$ cat config.mk
export PLATFORM = asap7
export DESIGN_NAME = stage_sum_accumulator
export DESIGN_NICKNAME = d
export VERILOG_FILES = /design/src/rtl/vj_pkg.sv /design/src/rtl/weak_classifier_select.sv /design/src/rtl/stage_sum_accumulator.sv
export SDC_FILE = /design/constraint.sdc
export NUM_CORES = 1
export LEC_CHECK = 0
export BUFFER_PORTS_ARGS = -buffer_cell BUFx2_ASAP7_75t_R
export CAP_MARGIN = 40
export CORE_UTILIZATION = 51
export CORNER = BC
export DETAILED_ROUTE_END_ITERATION = 7
export PLACE_DENSITY = 0.74
export RECOVER_POWER = 25
export SLEW_MARGIN = 10
export SYNTH_ARGS = -nofsm -noshare
export SYNTH_HDL_FRONTEND = slang
export SYNTH_SLANG_ARGS = --single-unit
export TNS_END_PERCENT = 1
$ cat constraint.sdc
# times in ps, capacitances in fF
create_clock -name clk_i -period 530 [get_ports clk_i]
set_input_delay 26.5 -clock clk_i [delete_from_list [all_inputs] [get_ports clk_i]]
set_output_delay 26.5 -clock clk_i [all_outputs]
set_load 2 [all_outputs]
$ cat src/rtl/vj_pkg.sv
// Shared constants and FSM encoding for the cascade stage-sum datapath.
package vj_pkg;

    localparam int unsigned DATA_W   = 32;
    localparam int unsigned FRAC_W   = 16;
    localparam int unsigned MAX_WEAK = 256;

    localparam logic [DATA_W-1:0] SAT_MAX = {1'b0, {(DATA_W-1){1'b1}}};
    localparam logic [DATA_W-1:0] SAT_MIN = {1'b1, {(DATA_W-1){1'b0}}};

    typedef enum logic [1:0] {
        ST_IDLE  = 2'd0,
        ST_ACCUM = 2'd1,
        ST_DRAIN = 2'd2
    } state_e;

endpackage

$ cat src/rtl/weak_classifier_select.sv
// Weak-node compare/select and the first pipeline register of the stage-sum path.
module weak_classifier_select #(
    parameter int unsigned DATA_W = vj_pkg::DATA_W
) (
    input  logic              clk_i,
    input  logic              rst_i,
    input  logic              flush_i,
    input  logic              load_i,
    input  logic              last_i,
    input  logic [DATA_W-1:0] feature_i,
    input  logic [DATA_W-1:0] node_threshold_i,
    input  logic [DATA_W-1:0] left_val_i,
    input  logic [DATA_W-1:0] right_val_i,
    output logic [DATA_W-1:0] term_o,
    output logic              term_last_o,
    output logic              term_val_o
);

    logic [DATA_W-1:0] sel_c;

    // Strictly below threshold takes the left leaf; equality goes right.
    assign sel_c = ($signed(feature_i) < $signed(node_threshold_i)) ? left_val_i : right_val_i;

    always_ff @(posedge clk_i) begin
        if (rst_i || flush_i) begin
            term_o      <= '0;
            term_last_o <= 1'b0;
            term_val_o  <= 1'b0;
        end else begin
            term_val_o  <= load_i;
            term_last_o <= load_i && last_i;
            if (load_i) begin
                term_o <= sel_c;
            end
        end
    end

endmodule

$ cat src/rtl/stage_sum_accumulator.sv
// Accumulates selected weak-classifier leaf values into a saturating stage sum.
module stage_sum_accumulator #(
    parameter int unsigned DATA_W   = vj_pkg::DATA_W,
    parameter int unsigned MAX_WEAK = vj_pkg::MAX_WEAK
) (
    input  logic                       clk_i,
    input  logic                       rst_i,
    input  logic                       stage_start_i,
    input  logic                       break_i,
    input  logic                       weak_val_i,
    output logic                       weak_ready_o,
    input  logic                       weak_last_i,
    input  logic [DATA_W-1:0]          feature_i,
    input  logic [DATA_W-1:0]          node_threshold_i,
    input  logic [DATA_W-1:0]          left_val_i,
    input  logic [DATA_W-1:0]          right_val_i,
    output logic [DATA_W-1:0]          stage_sum_o,
    output logic                       stage_sum_val_o,
    output logic [$clog2(MAX_WEAK):0]  weak_cnt_o,
    output logic                       error_o
);

    import vj_pkg::*;

    localparam int unsigned CNT_W = $clog2(MAX_WEAK) + 1;
    localparam logic [DATA_W-1:0] SAT_HI = {1'b0, {(DATA_W-1){1'b1}}};
    localparam logic [DATA_W-1:0] SAT_LO = {1'b1, {(DATA_W-1){1'b0}}};

    state_e             state_q;
    state_e             state_d;
    logic [DATA_W-1:0]  acc_q;
    logic [CNT_W-1:0]   weak_cnt_q;
    logic               error_q;
    logic               weak_ready_q;
    logic               sum_val_q;

    logic               accept_c;
    logic               load_c;
    logic               cap_c;
    logic               last_eff_c;
    logic [DATA_W-1:0]  term_q;
    logic               term_last_q;
    logic               term_val_q;
    logic [DATA_W:0]    sum_ext_c;
    logic [DATA_W-1:0]  acc_next_c;

    assign accept_c   = weak_val_i && weak_ready_q;
    assign load_c     = accept_c && !break_i && !stage_start_i;
    // Hitting the term budget without a last flag closes the stage as an error.
    assign cap_c      = (weak_cnt_q == CNT_W'(MAX_WEAK - 1));
    assign last_eff_c = weak_last_i || cap_c;

    weak_classifier_select #(
        .DATA_W (DATA_W)
    ) u_select (
        .clk_i            (clk_i),
        .rst_i            (rst_i),
        .flush_i          (break_i || stage_start_i),
        .load_i           (load_c),
        .last_i           (last_eff_c),
        .feature_i        (feature_i),
        .node_threshold_i (node_threshold_i),
        .left_val_i       (left_val_i),
        .right_val_i      (right_val_i),
        .term_o           (term_q),
        .term_last_o      (term_last_q),
        .term_val_o       (term_val_q)
    );

    // Saturating add: overflow shows as disagreement of the two top bits.
    assign sum_ext_c = {acc_q[DATA_W-1], acc_q} + {term_q[DATA_W-1], term_q};

    always_comb begin
        acc_next_c = sum_ext_c[DATA_W-1:0];
        if (sum_ext_c[DATA_W] != sum_ext_c[DATA_W-1]) begin
            acc_next_c = sum_ext_c[DATA_W] ? SAT_LO : SAT_HI;
        end
    end

    always_ff @(posedge clk_i) begin
        if (rst_i) begin
            state_q <= ST_IDLE;
        end else begin
            state_q <= state_d;
        end
    end

    always_comb begin
        state_d = state_q;
        if (break_i) begin
            state_d = ST_IDLE;
        end else if (stage_start_i) begin
            state_d = ST_ACCUM;
        end else begin
            case (state_q)
                ST_ACCUM: if (accept_c && last_eff_c) state_d = ST_DRAIN;
                ST_DRAIN: state_d = ST_IDLE;
                default:  state_d = state_q;
            endcase
        end
    end

    always_ff @(posedge clk_i) begin
        if (rst_i) begin
            acc_q        <= '0;
            weak_cnt_q   <= '0;
            error_q      <= 1'b0;
            weak_ready_q <= 1'b0;
            sum_val_q    <= 1'b0;
        end else begin
            weak_ready_q <= (state_d == ST_ACCUM);
            sum_val_q    <= 1'b0;
            if (stage_start_i && !break_i) begin
                acc_q      <= '0;
                weak_cnt_q <= '0;
                error_q    <= 1'b0;
            end else if (!break_i) begin
                if (load_c) begin
                    weak_cnt_q <= weak_cnt_q + CNT_W'(1);
                    if (cap_c && !weak_last_i) begin
                        error_q <= 1'b1;
                    end
                end
                if (term_val_q) begin
                    acc_q     <= acc_next_c;
                    sum_val_q <= term_last_q;
                end
            end
        end
    end

    assign weak_ready_o    = weak_ready_q;
    assign stage_sum_o     = acc_q;
    assign stage_sum_val_o = sum_val_q;
    assign weak_cnt_o      = weak_cnt_q;
    assign error_o         = error_q;

endmodule

* Yosys cells after proc, flatten, opt, wreduce, memory -nomap -nowiden
Cells that the tools add are included.
Word-level totals: logic and storage cells 44, input bits 134, bits in registers 80, output and inout bits 44
Operators by class: add/subtract/negate cells 2, bitwise operators 2, eq/ne operators 5, mux-type cells 7, order comparisons 1, reduce and logical (&&, ||, !) cells 18
Operators by type and width (count):
- 32-bit two-way mux | 3
- 32-bit by 32-bit adder with 33-bit output | 1
- 32-bit less-than comparator | 1
- 9-bit by 1-bit adder with 9-bit output, second input constant | 1
- 9-bit by 8-bit equality test with 1-bit output, second input constant | 1
- 1-bit logical AND | 7
- 2-bit two-way mux | 3
- 2-bit by 1-bit equality test with 1-bit output, second input constant | 2
- 2-bit case mux with 2 select lines | 1
- 2-bit AND reduction | 2
- 4-bit OR reduction | 1
- 1-bit zero test | 3
- 1-bit logical OR | 3
- 3-bit AND reduction | 1
- 2-bit equality test, second input constant | 1
- 1-bit NOT | 2
- 2-bit OR reduction | 1
- 1-bit inequality test | 1

* Longest topological paths before layout
Gate-level depths: netlist of run 1.
depth after elaboration 8, depth in mapped cells 17, gate-level depth less buffers 16

* By module
From an unflattened synthesis of run 1, not the netlist that was laid out.
Second synthesis, totals: cell total of the unflattened synthesis 897, area total of the unflattened synthesis 104.437 µm²
Modules (own cells, without submodules):
- stage_sum_accumulator | seq. area each 13.414 µm², cells an instance 563, area an instance 65.829 µm², instances 1
- weak_classifier_select | seq. area each 9.914 µm², cells an instance 334, area an instance 38.608 µm², instances 1

* Least setup slack after synthesis of run 1
No wires, ideal clock.
path type reg-to-reg, start point register u_select.term_o[2], end point register acc_q[20] (netlist: stage_sum_o[20]), setup slack 75.7 ps, cell stages (with the launch flop) 17, data required time 519.9 ps, setup time 10.1 ps, buffers on the path 2, clock period less this slack 454.3 ps, data arrival time 444.2 ps, path through DFFHQNx1 > BUFx6f > OA222x2 > OR4x1 > AO22x1 > OA21x2 > OAI21x1 > OA21x2 > AND4x1 > NOR2x1 > OAI21x1 > FAx1 > NOR2x1 > OR2x2 > BUFx2 > AO21x1 > OA211x2
On the way: word-level cells in the longest chain between the ends 3, elaborated cells between the ends (all ways) 4, classes of those cells add/sub: 1; eq/ne: 1; mux: 2
Ends and longest elaborated chain:
- start: declaration | RTL line weak_classifier_select.sv:14 | output logic [DATA_W-1:0] term_o,
- start signal: assignment | RTL line weak_classifier_select.sv:33 | term_o <= sel_c;
- 32-bit by 32-bit adder with 33-bit output * | RTL line stage_sum_accumulator.sv:71 | assign sum_ext_c = {acc_q[DATA_W-1], acc_q} + {term_q[DATA_W-1], term_q};
- 32-bit two-way mux / 1-bit inequality test (equally long branches) | RTL line stage_sum_accumulator.sv:76, stage_sum_accumulator.sv:75
- 32-bit two-way mux * | RTL line stage_sum_accumulator.sv:75 | if (sum_ext_c[DATA_W] != sum_ext_c[DATA_W-1]) begin
- end signal: assignment | RTL line stage_sum_accumulator.sv:125 | acc_q <= acc_next_c;
- end: declaration | RTL line stage_sum_accumulator.sv:31 | logic [DATA_W-1:0] acc_q;
Mark *: on every way between the ends. The rest lies on a longest branch, timed or not. A chain may end at the register's enable or synchronous reset.

* Worst setup path in the final report of run 1
start point register u_select.term_o[2], end point register acc_q[29] (netlist: stage_sum_o[29])
The elaborated chain is that of the path after synthesis.

==> out/results.ini, run 1 <==
[sta]
max_clock_freq_ghz = 2.15
finalCriticalPeriod_ps = 464
skew_ps = 4.34
final-hold-violation-count = 0
period_share_pct = 87.6
setup-tns-final_ps = 0
max-slew-margin-rel_pct = 60.9
rsz0062_at_grt = no
slew_viol_final = 0
setup_violations = 0
worst_pin_slew_ps = 125

[clock_network]
insertion_delay_ps = 51
cts.sinks = 80
cts.clk_slew.worst_paths_ps = 23
htree_num_levels = 3
tritoncts = built
cts-root-buf = BUFx4
cts_buffer_depth = 2
numCtsBuffers = 9

[logic_synthesis]
syn_avg_cell_area_um2 = 0.117
ys_top_cells_by_area = DFFHQNx1 22%, OR3x1 11%, XOR2x2 5.2%
syn_inst = 893
synthFlopType = DFFHQNx1
syn_area_um2 = 104
synthArstFlopShare_pct = 0
yosysSeqAreaShare_pct = 22.4
synth_seq_cells = 80
yosysTopAreaCell = DFFHQNx1
synth_most_common_cell = OR3x1
synth.top_cell.area_share_pct = 22.4
ys_top_cells_by_count = 128 x OR3x1, 107 x INVx1, 80 x DFFHQNx1
yosys_warnings = 1
synth.distinct_cells = 43
syn_nets = 1029

[power_and_ir_drop]
power.total_mw = 0.467
comb_power_share_pct = 17.2
cellInternalPower_mw = 0.321
power_switching_mw = 0.145
powerDensity_mw_per_mm2 = 3880
swShare_pct = 31.2
ir_drop_v = 0.00126
total_leakage_power_nw = 83.4
p_clk_share_pct = 34.1
seqPwrFrac_pct = 48.7

[critical_path]
cp_num_buf_inv = 2
cp_common_cell = OA21x2
worstPathCellList = OA222x2 -> OR4x1 -> AO22x1 -> OA21x2 -> OAI21x1 -> OA21x2 -> AND4x1 -> NOR2x1 -> OAI21x1 -> FAx1 -> BUFx3 -> BUFx3 -> XOR2x2 -> OA21x2 -> OA21x2 -> AND3x1
r2r_slack_ps = 66
crit_path_end_kind = register
regToRegEndpoint = stage_sum_o[29]
crit_fanout = 22
arrival_ps = 507
endpoint = stage_sum_o[29]
r2r_start = u_select.term_o[2]
start_kind = register
setup.worst_path.start = u_select.term_o[2]
reg2regPathDepth = 16
required_ps = 573
slowest_delay_ps = 55
crit_slowest_cell = DFFHQNx1
critical_path_depth = 16
crit_family = compound AO/OA/AOI/OAI gates
worstSetupPathType = reg -> reg

[routing]
vias_per_cell = 7.27
drtAntennaViolNets = 0
wl_m2_um = 902
post_drt_wl_per_cell_um = 2.06
dr.pass1.iters = 3
wl_um = 2390
post-route-drc-count = 0
drt-initial-drc-count = 153
m4WireLength_um = 324
dr_total_vias = 8411
wl_m3_um = 1080

[min_path]
hold_depth = 3
min_from = left_val_i[26]
worstHoldPathType = in -> reg

[global_route]
gr-total-overflow = 0
grt_pass1_wl_um = 3790
grt_max_degree = 64
grt_pass1_vias = 8109
grt_use_total_pct = 11.0

[floorplan]
fp-row-count = 52
die_w_um = 16.3
die-area_um2 = 265
die_height_um = 16.3
core_um2 = 200
io-pin-count = 178
start_util_pct = 52.0

[cells_and_area]
finalNetCount = 1184
drive_gt1_share_pct = 46.7
antenna_cells = 0
syn2layout_area_growth_pct = 15.6
fin_area_um2 = 120

[placement]
placed_cell_area_um2 = 117
gp_congestion = 0.602
portBuffers = 177
dpl.hpwl_um = 1940

[flow_run]
cap_violations = 0

[status]
status = finished clean

-- per-layer routing --
| layer | up-vias | part of all wire (%) | track usage, % |
|---|---|---|---|
| M3 | 498 | 45 | 20.8 |
| M1 | 3416 | - | - |
| M5 | 0 | 3.3 | 2.98 |
| M2 | 4411 | 38 | 24.4 |
| M7 | - | 0 | 0 |
| M6 | 0 | 0 | 0 |
| M4 | 86 | 14 | 5.61 |
-- cell usage in the layout (no fill, tap or decap), drive strengths merged, types with 2 or more instances in the layout --
| master | instances |
|---|---|
| AO211 | 3 |
| OR3 | 128 |
| AND5 | 2 |
| AO222 | 2 |
| AND4 | 40 |
| AO21 | 39 |
| AOI211 | 3 |
| OAI21 | 14 |
| DFFHQN | 80 |
| AO22 | 6 |
| CKINVDC | 3 |
| AO221 | 3 |
| XOR2 | 34 |
| AOI21 | 38 |
| NOR2 | 18 |
| INV | 111 |
| OA211 | 38 |
| AND3 | 21 |
| OA21 | 51 |
| XNOR2 | 34 |
| MAJ | 35 |
| OA22 | 5 |
| OR4 | 8 |
| OAI22 | 2 |
| AOI22 | 6 |
| OR2 | 33 |
| AND2 | 41 |
| NAND2 | 37 |
| OA222 | 3 |
| BUF | 206 |
| FA | 2 |
| OA31 | 3 |
-- what timing repair did --
item / in CTS / in global routing
endpoints found under the hold margin: 4 / 3
setup buffers: 0 / 2
setup endpoints to repair: 0 / 1
resized for setup: 0 / 0
hold buffers: 6 / 4
-- flip-flops by register name (all words and copies together), names as in the netlist --
register,count
error_o,1
stage_sum_o,32
stage_sum_val_o,1
state_q,2
u_select.term_last_o,1
u_select.term_o,32
u_select.term_val_o,1
weak_cnt_o,9
weak_ready_o,1
-- power groups by stage --
stage / clock, mW / combinational, mW / sequential [mW]
3_3_place_gp: 0 / 0.0761 / 0.237
5_1_grt: 0.168 / 0.0837 / 0.227
3_5_place_dp: 0 / 0.0788 / 0.237
6_report: 0.159 / 0.0802 / 0.227
2_1_floorplan: 0 / 0.0504 / 0.237
4_1_cts: 0.161 / 0.0798 / 0.227
-- cells by family after synthesis --
kind of cell,Yosys count,synth area share [%]
compound gates,219,24.7
xor+xnor,68,10.6
fa+ha+maj,37,4.80
buf+inv,160,8.75
flops,80,22.4
simple gates,329,28.8
-- final cells by class --
class / instances / area [µm²]
Multi-Input combinational cell: 653 / 71.7
Inverter: 107 / 4.68
Clock buffer: 9 / 0.919
Tap cell: 104 / 3.03
Clock inverter: 7 / 1.49
Fill cell: 1140 / 79.8
Sequential cell: 80 / 23.3
Timing Repair Buffer: 197 / 15.3
-- through the flow --
stage	setup WS, ps	util, %	instances	hold WS [ps]
detailed placement	18.2	58.5	1129	35.2
finish	65.7	60.1	1157	2.04
CTS	18.6	59.9	1151	0.324
global route	51.6	60.1	1157	0.135
floorplan	75.7	-	893	32.1
global placement	24.8	57.8	1123	35.3
-- worst min path at each step --
| stage | to | slack, ps |
|---|---|---|
| after floorplan | state_q[0] | 32 |
| after global placement | state_q[1] | 35 |
| after detailed placement | state_q[1] | 35 |
| after CTS | u_select.term_o[8] | 0.3 |
| after global routing | u_select.term_o[25] | 0.1 |
| final | u_select.term_o[26] | 2 |
-- worst register-to-register path, stage delays in order, from the launching register on --
cell      delay [ps]
DFFHQNx1          55
OA222x2           33
OR4x1             26
AO22x1            22
OA21x2            23
OAI21x1           16
OA21x2            22
AND4x1            31
NOR2x1            12
OAI21x1           14
FAx1              54
BUFx3             18
BUFx3             15
XOR2x2            50
OA21x2            32
OA21x2            17
AND3x1            17
(Power assumes the default switching activity.)
==> run 2: changes to the inputs <==
PLACE_DENSITY = 0.73   (was 0.74)
SYNTH_HIERARCHICAL = 1   (was unset)
SYNTH_MINIMUM_KEEP_SIZE = 0   (was unset)
==> out/results.ini, run 2 <==
[status]
status = finished clean

[clock_network]
cts_resized = 0  ; unchanged
cts_buffer_depth = 2  ; unchanged
cts.clk_slew.worst_paths_ps = 21  ; -2 ps
cts.sinks = 80  ; unchanged
htree_num_levels = 3  ; unchanged
tritoncts = built
numCtsBuffers = 9  ; unchanged
insertion_delay_ps = 50  ; -2 ps
cts-root-buf = BUFx4

[power_and_ir_drop]
powerDensity_mw_per_mm2 = 4340  ; +12%
ir_drop_v = 0.00245  ; +94%
total_leakage_power_nw = 86.7  ; +4.0%

[sta]
max_clock_freq_ghz = 2.19  ; +1.8%
final-hold-violation-count = 0  ; unchanged
slew_viol_final = 0  ; unchanged
setup_violations = 0  ; unchanged
holdWs_ps = 4.14  ; +2.10 ps
rsz0062_at_grt = no
setup-tns-final_ps = 0  ; unchanged
max-slew-margin-rel_pct = 38.7  ; -22 points
finalCriticalPeriod_ps = 456  ; -8.18 ps
setup_ws_ps = 73.9  ; +8.18 ps
skew_ps = 3.71  ; -0.638 ps
period_share_pct = 86.1  ; -1.5 points
worst_pin_slew_ps = 196  ; +70.9 ps

[min_path]
hold_depth = 4  ; +1
min_from = rst_i
min_to = state_q[1]
worstHoldPathType = in -> reg

[logic_synthesis]
ys_top_cells_by_count = 143 x INVx1, 82 x OA211x2, 80 x DFFHQNx1
synth_most_common_cell = INVx1
synth.distinct_cells = 44  ; +2.3%
synthFlopType = DFFHQNx1
syn_area_um2 = 104  ; +0.34%
syn_inst = 897  ; +0.45%
synth_seq_cells = 80  ; unchanged
yosys_warnings = 33  ; +32
yosysTopAreaCell = DFFHQNx1
synth.top_cell.area_share_pct = 22.3  ; -0.075 points
ys_top_cells_by_area = DFFHQNx1 22%, OA211x2 9.2%, XNOR2x2 7.2%
syn_avg_cell_area_um2 = 0.116  ; -0.11%
syn_nets = 1033  ; +0.39%
yosysSeqAreaShare_pct = 22.3  ; -0.075 points
synthArstFlopShare_pct = 0  ; unchanged

[global_route]
grt_pass1_wl_um = 3700  ; -2.5%
gr-total-overflow = 0  ; unchanged
grt_pass1_vias = 7906  ; -2.5%
grt_max_degree = 65  ; +1.6%
grt_use_total_pct = 10.5  ; -0.45 points

[routing]
post-route-drc-count = 0  ; unchanged
drt-initial-drc-count = 216  ; +41%
drtAntennaViolNets = 0  ; unchanged
vias_per_cell = 7.37  ; +1.4%
dr.pass1.iters = 4  ; +1
post_drt_wl_per_cell_um = 2.00  ; -3.2%
dr_total_vias = 8534  ; +1.5%
wl_um = 2310  ; -3.1%

[cells_and_area]
antenna_cells = 0  ; unchanged
seq_area_um2 = 23.3  ; unchanged
multiInputGateArea_um2 = 71.1  ; -0.77%
layout_commonest_cell = BUFx2
layout_common_cells = 181 x BUFx2, 146 x INVx1, 82 x OA211x2, 80 x DFFHQNx1, 66 x OA21x2
fillerInstances = 1175  ; +3.1%
syn2layout_area_growth_pct = 15.6  ; about the same
finalNetCount = 1185  ; +0.084%
final_util_pct = 60.3  ; +0.20 points
drive_gt1_share_pct = 52.7  ; +5.9 points

[critical_path]
arrival_ps = 499  ; -9 ps
required_ps = 573  ; about the same
reg2regPathDepth = 17  ; +1
regToRegEndpoint = stage_sum_o[19]
r2r_slack_ps = 74  ; +8 ps
worstSetupPathType = reg -> reg
crit_path_end_kind = register
crit_fanout = 27  ; +23%
start_kind = register
r2r_start = u_select/term_o[2]

[floorplan]
die_height_um = 16.3  ; +0.15%
start_util_pct = 52.2  ; +0.17 points
fp-row-count = 52  ; unchanged
io-pin-count = 178  ; unchanged
die_w_um = 16.3  ; +0.15%
core_um2 = 200  ; unchanged
die-area_um2 = 266  ; +0.29%

[placement]
gp_congestion = 0.595  ; -1.3%
portBuffers = 177  ; unchanged
dpl_worst_slack_ps = 74.4  ; +56.2 ps
dpl.hpwl_um = 1820  ; -6.3%

[flow_run]
cap_violations = 0  ; unchanged

-- run 2: how the worst max path moves through the flow --
stage               cells past startpoint  slack [ps]              end                from
CTS                                    17          77  stage_sum_o[19]  u_select/term_o[2]
detailed placement                     17          74  stage_sum_o[19]  u_select/term_o[2]
global placement                       17          84  stage_sum_o[19]  u_select/term_o[2]
floorplan                              16         150  stage_sum_o[19]  u_select/term_o[2]
global route                           17          58  stage_sum_o[19]  u_select/term_o[2]
finish                                 17          74  stage_sum_o[19]  u_select/term_o[2]
-- run 2: power breakdown --
part | total [mW] | switching (mW) | internal [mW]
sequential | 0.227 | 0.000320 | 0.227
combinational | 0.0699 | 0.0326 | 0.0373
clock | 0.227 | 0.0941 | 0.133
-- run 2: area by class of cell --
class	count	share of cell area (%)
inverters	149	5.46
repair buffers	183	11.2
flip-flops and latches	80	19.3
clock buffers	13	2.04
clock inverters	3	0.616
multi-input cells	626	58.9
well taps	104	2.51
-- run 2: layer usage --
layer	wire, µm	up-vias	global-route usage [%]
M1	-	3427	-
M2	912	4483	24.2
M3	1030	489	19.7
M4	195	135	2.79
M5	173	0	5.08
M6	0	0	0
M7	0	-	0
-- run 2: cell families (layout without fill, tap and decap cells) --
logic type	count (synthesis)	in the layout	share of synthesized area, %
AOI/OAI and AO/OA	274	274	30.3
xor gates and xnor gates	70	70	10.9
and+or+nand+nor	255	255	23.4
adders and majority gates	27	27	3.53
buffers and inverters	191	348	9.56
DFF	80	80	22.3
-- run 2: what timing repair did --
item                      CTS  global route
setup buffers               0             0
hold buffers                3             0
hold endpoints to repair    5             0
-- run 2: stage by stage --
stage	total power, mW	cell area, µm²	cells
after global routing	0.536	121	1158
after global placement	0.305	117	1138
after floorplan	0.278	104	897
after detailed placement	0.306	117	1139
after CTS	0.525	121	1158
final	0.524	121	1158
-- run 2: worst max-delay path, cell delays in order (launching register included) --
cell	delay (ps)
DFFHQNx1	38
INVx1	12
INVx1	17
OA222x2	28
AOI211x1	14
AO22x2	31
NAND2x1	15
AO21x1	20
AND3x1	25
OAI21x1	8
AO21x1	19
FAx1	71
BUFx3	25
XOR2x2	58
AND3x1	27
INVx1	7
AOI211x1	11
AO211x2	20
==> run 3: changes to the inputs <==
CELL_PAD_IN_SITES_DETAIL_PLACEMENT = 1   (was unset)
CELL_PAD_IN_SITES_GLOBAL_PLACEMENT = 2   (was unset)
CORE_MARGIN = 1   (was unset)
CORE_UTILIZATION = 35   (was 51)
PLACE_DENSITY = 0.8   (was 0.73)
==> out/results.ini, run 3 (synthesis gave the netlist of run 2 again) <==
[status]
status = finished clean

[floorplan]
start_util_pct = 35.6  ; -17 points
die_height_um = 19.3  ; +18%
fp-row-count = 63  ; +21%
die_w_um = 19.3  ; +18%
core_um2 = 293  ; +46%
io-pin-count = 178  ; unchanged
die-area_um2 = 371  ; +40%

[critical_path]
endpoint = stage_sum_o[19]
slowest_delay_ps = 112  ; +41 ps
worstSetupPathType = reg -> reg
required_ps = 572  ; about the same
start_kind = register
crit_path_end_kind = register
crit_family = compound AO/OA/AOI/OAI gates
setup.worst_path.start = u_select/term_o[2]
r2r_start = u_select/term_o[2]
regToRegEndpoint = stage_sum_o[19]
crit_fanout = 27  ; unchanged
reg2regPathDepth = 16  ; -1
cp_num_buf_inv = 3  ; -1
cp_common_cell = INVx1
arrival_ps = 542  ; +43 ps
r2r_slack_ps = 30  ; -44 ps
worstPathCellList = INVx1 -> INVx1 -> OA222x2 -> AOI211x1 -> AO22x2 -> NAND2x1 -> AO21x1 -> AND3x1 -> OAI21x1 -> AO21x1 -> FAx1 -> XOR2x2 -> AND3x1 -> INVx1 -> AOI211x1 -> AO211x2
critical_path_depth = 16  ; -1
crit_slowest_cell = FAx1

[clock_network]
tritoncts = built
cts-root-buf = BUFx4
htree_num_levels = 3  ; unchanged
cts_buffer_depth = 2  ; unchanged
insertion_delay_ps = 51  ; about the same
cts.sinks = 80  ; unchanged
cts.clk_slew.worst_paths_ps = 21  ; about the same
cts_resized = 0  ; unchanged
numCtsBuffers = 9  ; unchanged

[sta]
finalCriticalPeriod_ps = 500  ; +43.5 ps
slew_viol_final = 0  ; unchanged
max-slew-margin-rel_pct = 43.5  ; +4.8 points
setup-tns-final_ps = 0  ; unchanged
final-hold-violation-count = 0  ; unchanged
rsz0062_at_grt = no
worst_pin_slew_ps = 181  ; -15.2 ps
max_clock_freq_ghz = 2.00  ; -8.7%
setup_violations = 0  ; unchanged
period_share_pct = 94.3  ; +8.2 points
setup_ws_ps = 30.4  ; -43.5 ps
skew_ps = 4.11  ; +0.401 ps

[cells_and_area]
antenna_cells = 0  ; unchanged
drive_gt1_share_pct = 52.7  ; about the same
layout_common_cells = 182 x BUFx2, 146 x INVx1, 82 x OA211x2, 80 x DFFHQNx1, 66 x OA21x2
layout_commonest_cell = BUFx2
seq_area_um2 = 23.3  ; unchanged
finalNetCount = 1186  ; +0.084%
syn2layout_area_growth_pct = 15.6  ; unchanged
fillerInstances = 1974  ; +68%
multiInputGateArea_um2 = 71.1  ; unchanged
fin_area_um2 = 121  ; unchanged

[placement]
dpl.hpwl_um = 2160  ; +19%
dpl_worst_slack_ps = 33.6  ; -40.9 ps
placed_cell_area_um2 = 118  ; +0.57%
gp_congestion = 0.563  ; -5.3%
portBuffers = 177  ; unchanged

[min_path]
worstHoldPathType = in -> reg

[global_route]
grt_pass1_vias = 8519  ; +7.8%
grt_max_degree = 65  ; unchanged
gr-total-overflow = 0  ; unchanged
grt_pass1_wl_um = 4200  ; +14%
grt_use_total_pct = 8.91  ; -1.6 points

[routing]
drtAntennaViolNets = 0  ; unchanged
wl_um = 2700  ; +17%
post-route-drc-count = 0  ; unchanged
post_drt_wl_per_cell_um = 2.28  ; +14%
drt-initial-drc-count = 199  ; -7.9%
dr.pass1.iters = 4  ; unchanged
dr_total_vias = 8545  ; +0.13%
vias_per_cell = 7.24  ; -1.8%

[power_and_ir_drop]
power.total_mw = 0.497  ; -5.3%
powerDensity_mw_per_mm2 = 4110  ; -5.3%
total_leakage_power_nw = 86.5  ; -0.28%
ir_drop_v = 0.00212  ; -13%

[flow_run]
cap_violations = 0  ; unchanged

[run 3: changes by cell type in the layout (fill, tap and decap cells not counted), sizes merged]
cell,change
BUF,+1
CKINVDC,-2
INV,+2
[run 3: worst min-delay path by stage]
stage	cells past startpoint	from	to	slack, ps
after global placement	1	error_o	error_o	36
final	4	rst_i	state_q[1]	3
after floorplan	2	rst_i	state_q[1]	30
after global routing	4	rst_i	state_q[1]	1
after CTS	4	rst_i	state_q[1]	1
after detailed placement	1	error_o	error_o	37
[run 3: repair_timing]
action	CTS	global route
setup buffers	0	0
setup endpoints to repair	0	0
endpoints found under the hold margin	5	0
hold buffers	3	0
[run 3: worst register-to-register path, delay by kind of cell (launching register included)]
family                     cells  stage delay, ps
DFF                            1              38
xor gates and xnor gates       1              78
adders and majority gates      1             112
AOI/OAI and AO/OA              8             153
buffers and inverters          3              35
and+or+nand+nor                3              77
[run 3: stage by stage]
step / hold WS, ps / utilization, % / instances
after CTS: 1.37 / 41.2 / 1180
after global routing: 1.44 / 41.2 / 1181
after global placement: 36.1 / 40.2 / 1160
after floorplan: 30.1 / - / 897
after detailed placement: 36.6 / 40.3 / 1161
final: 3.37 / 41.2 / 1181
[run 3: metal layers]
metal	vias up	wire, µm	GRT usage [%]
M7	-	0	0
M3	361	1290	18.1
M6	0	0	0
M5	0	102	2.57
M4	101	231	3.49
M1	3426	-	-
M2	4657	1070	19.2
[run 3: cell type report]
| cell class | instances | share of cell area (%) |
|---|---|---|
| clock inverters | 3 | 0.266 |
| well taps | 126 | 3.04 |
| clock buffers | 13 | 1.64 |
| inverters | 149 | 5.46 |
| multi-input cells | 626 | 58.9 |
| flip-flops and latches | 80 | 19.3 |
| repair buffers | 184 | 11.4 |
[run 3: power breakdown]
part	switching (mW)	total [mW]	internal, mW
sequential	0.000322	0.227	0.227
clock	0.0949	0.197	0.102
combinational	0.0335	0.0725	0.0389
total	0.129	0.497	0.368
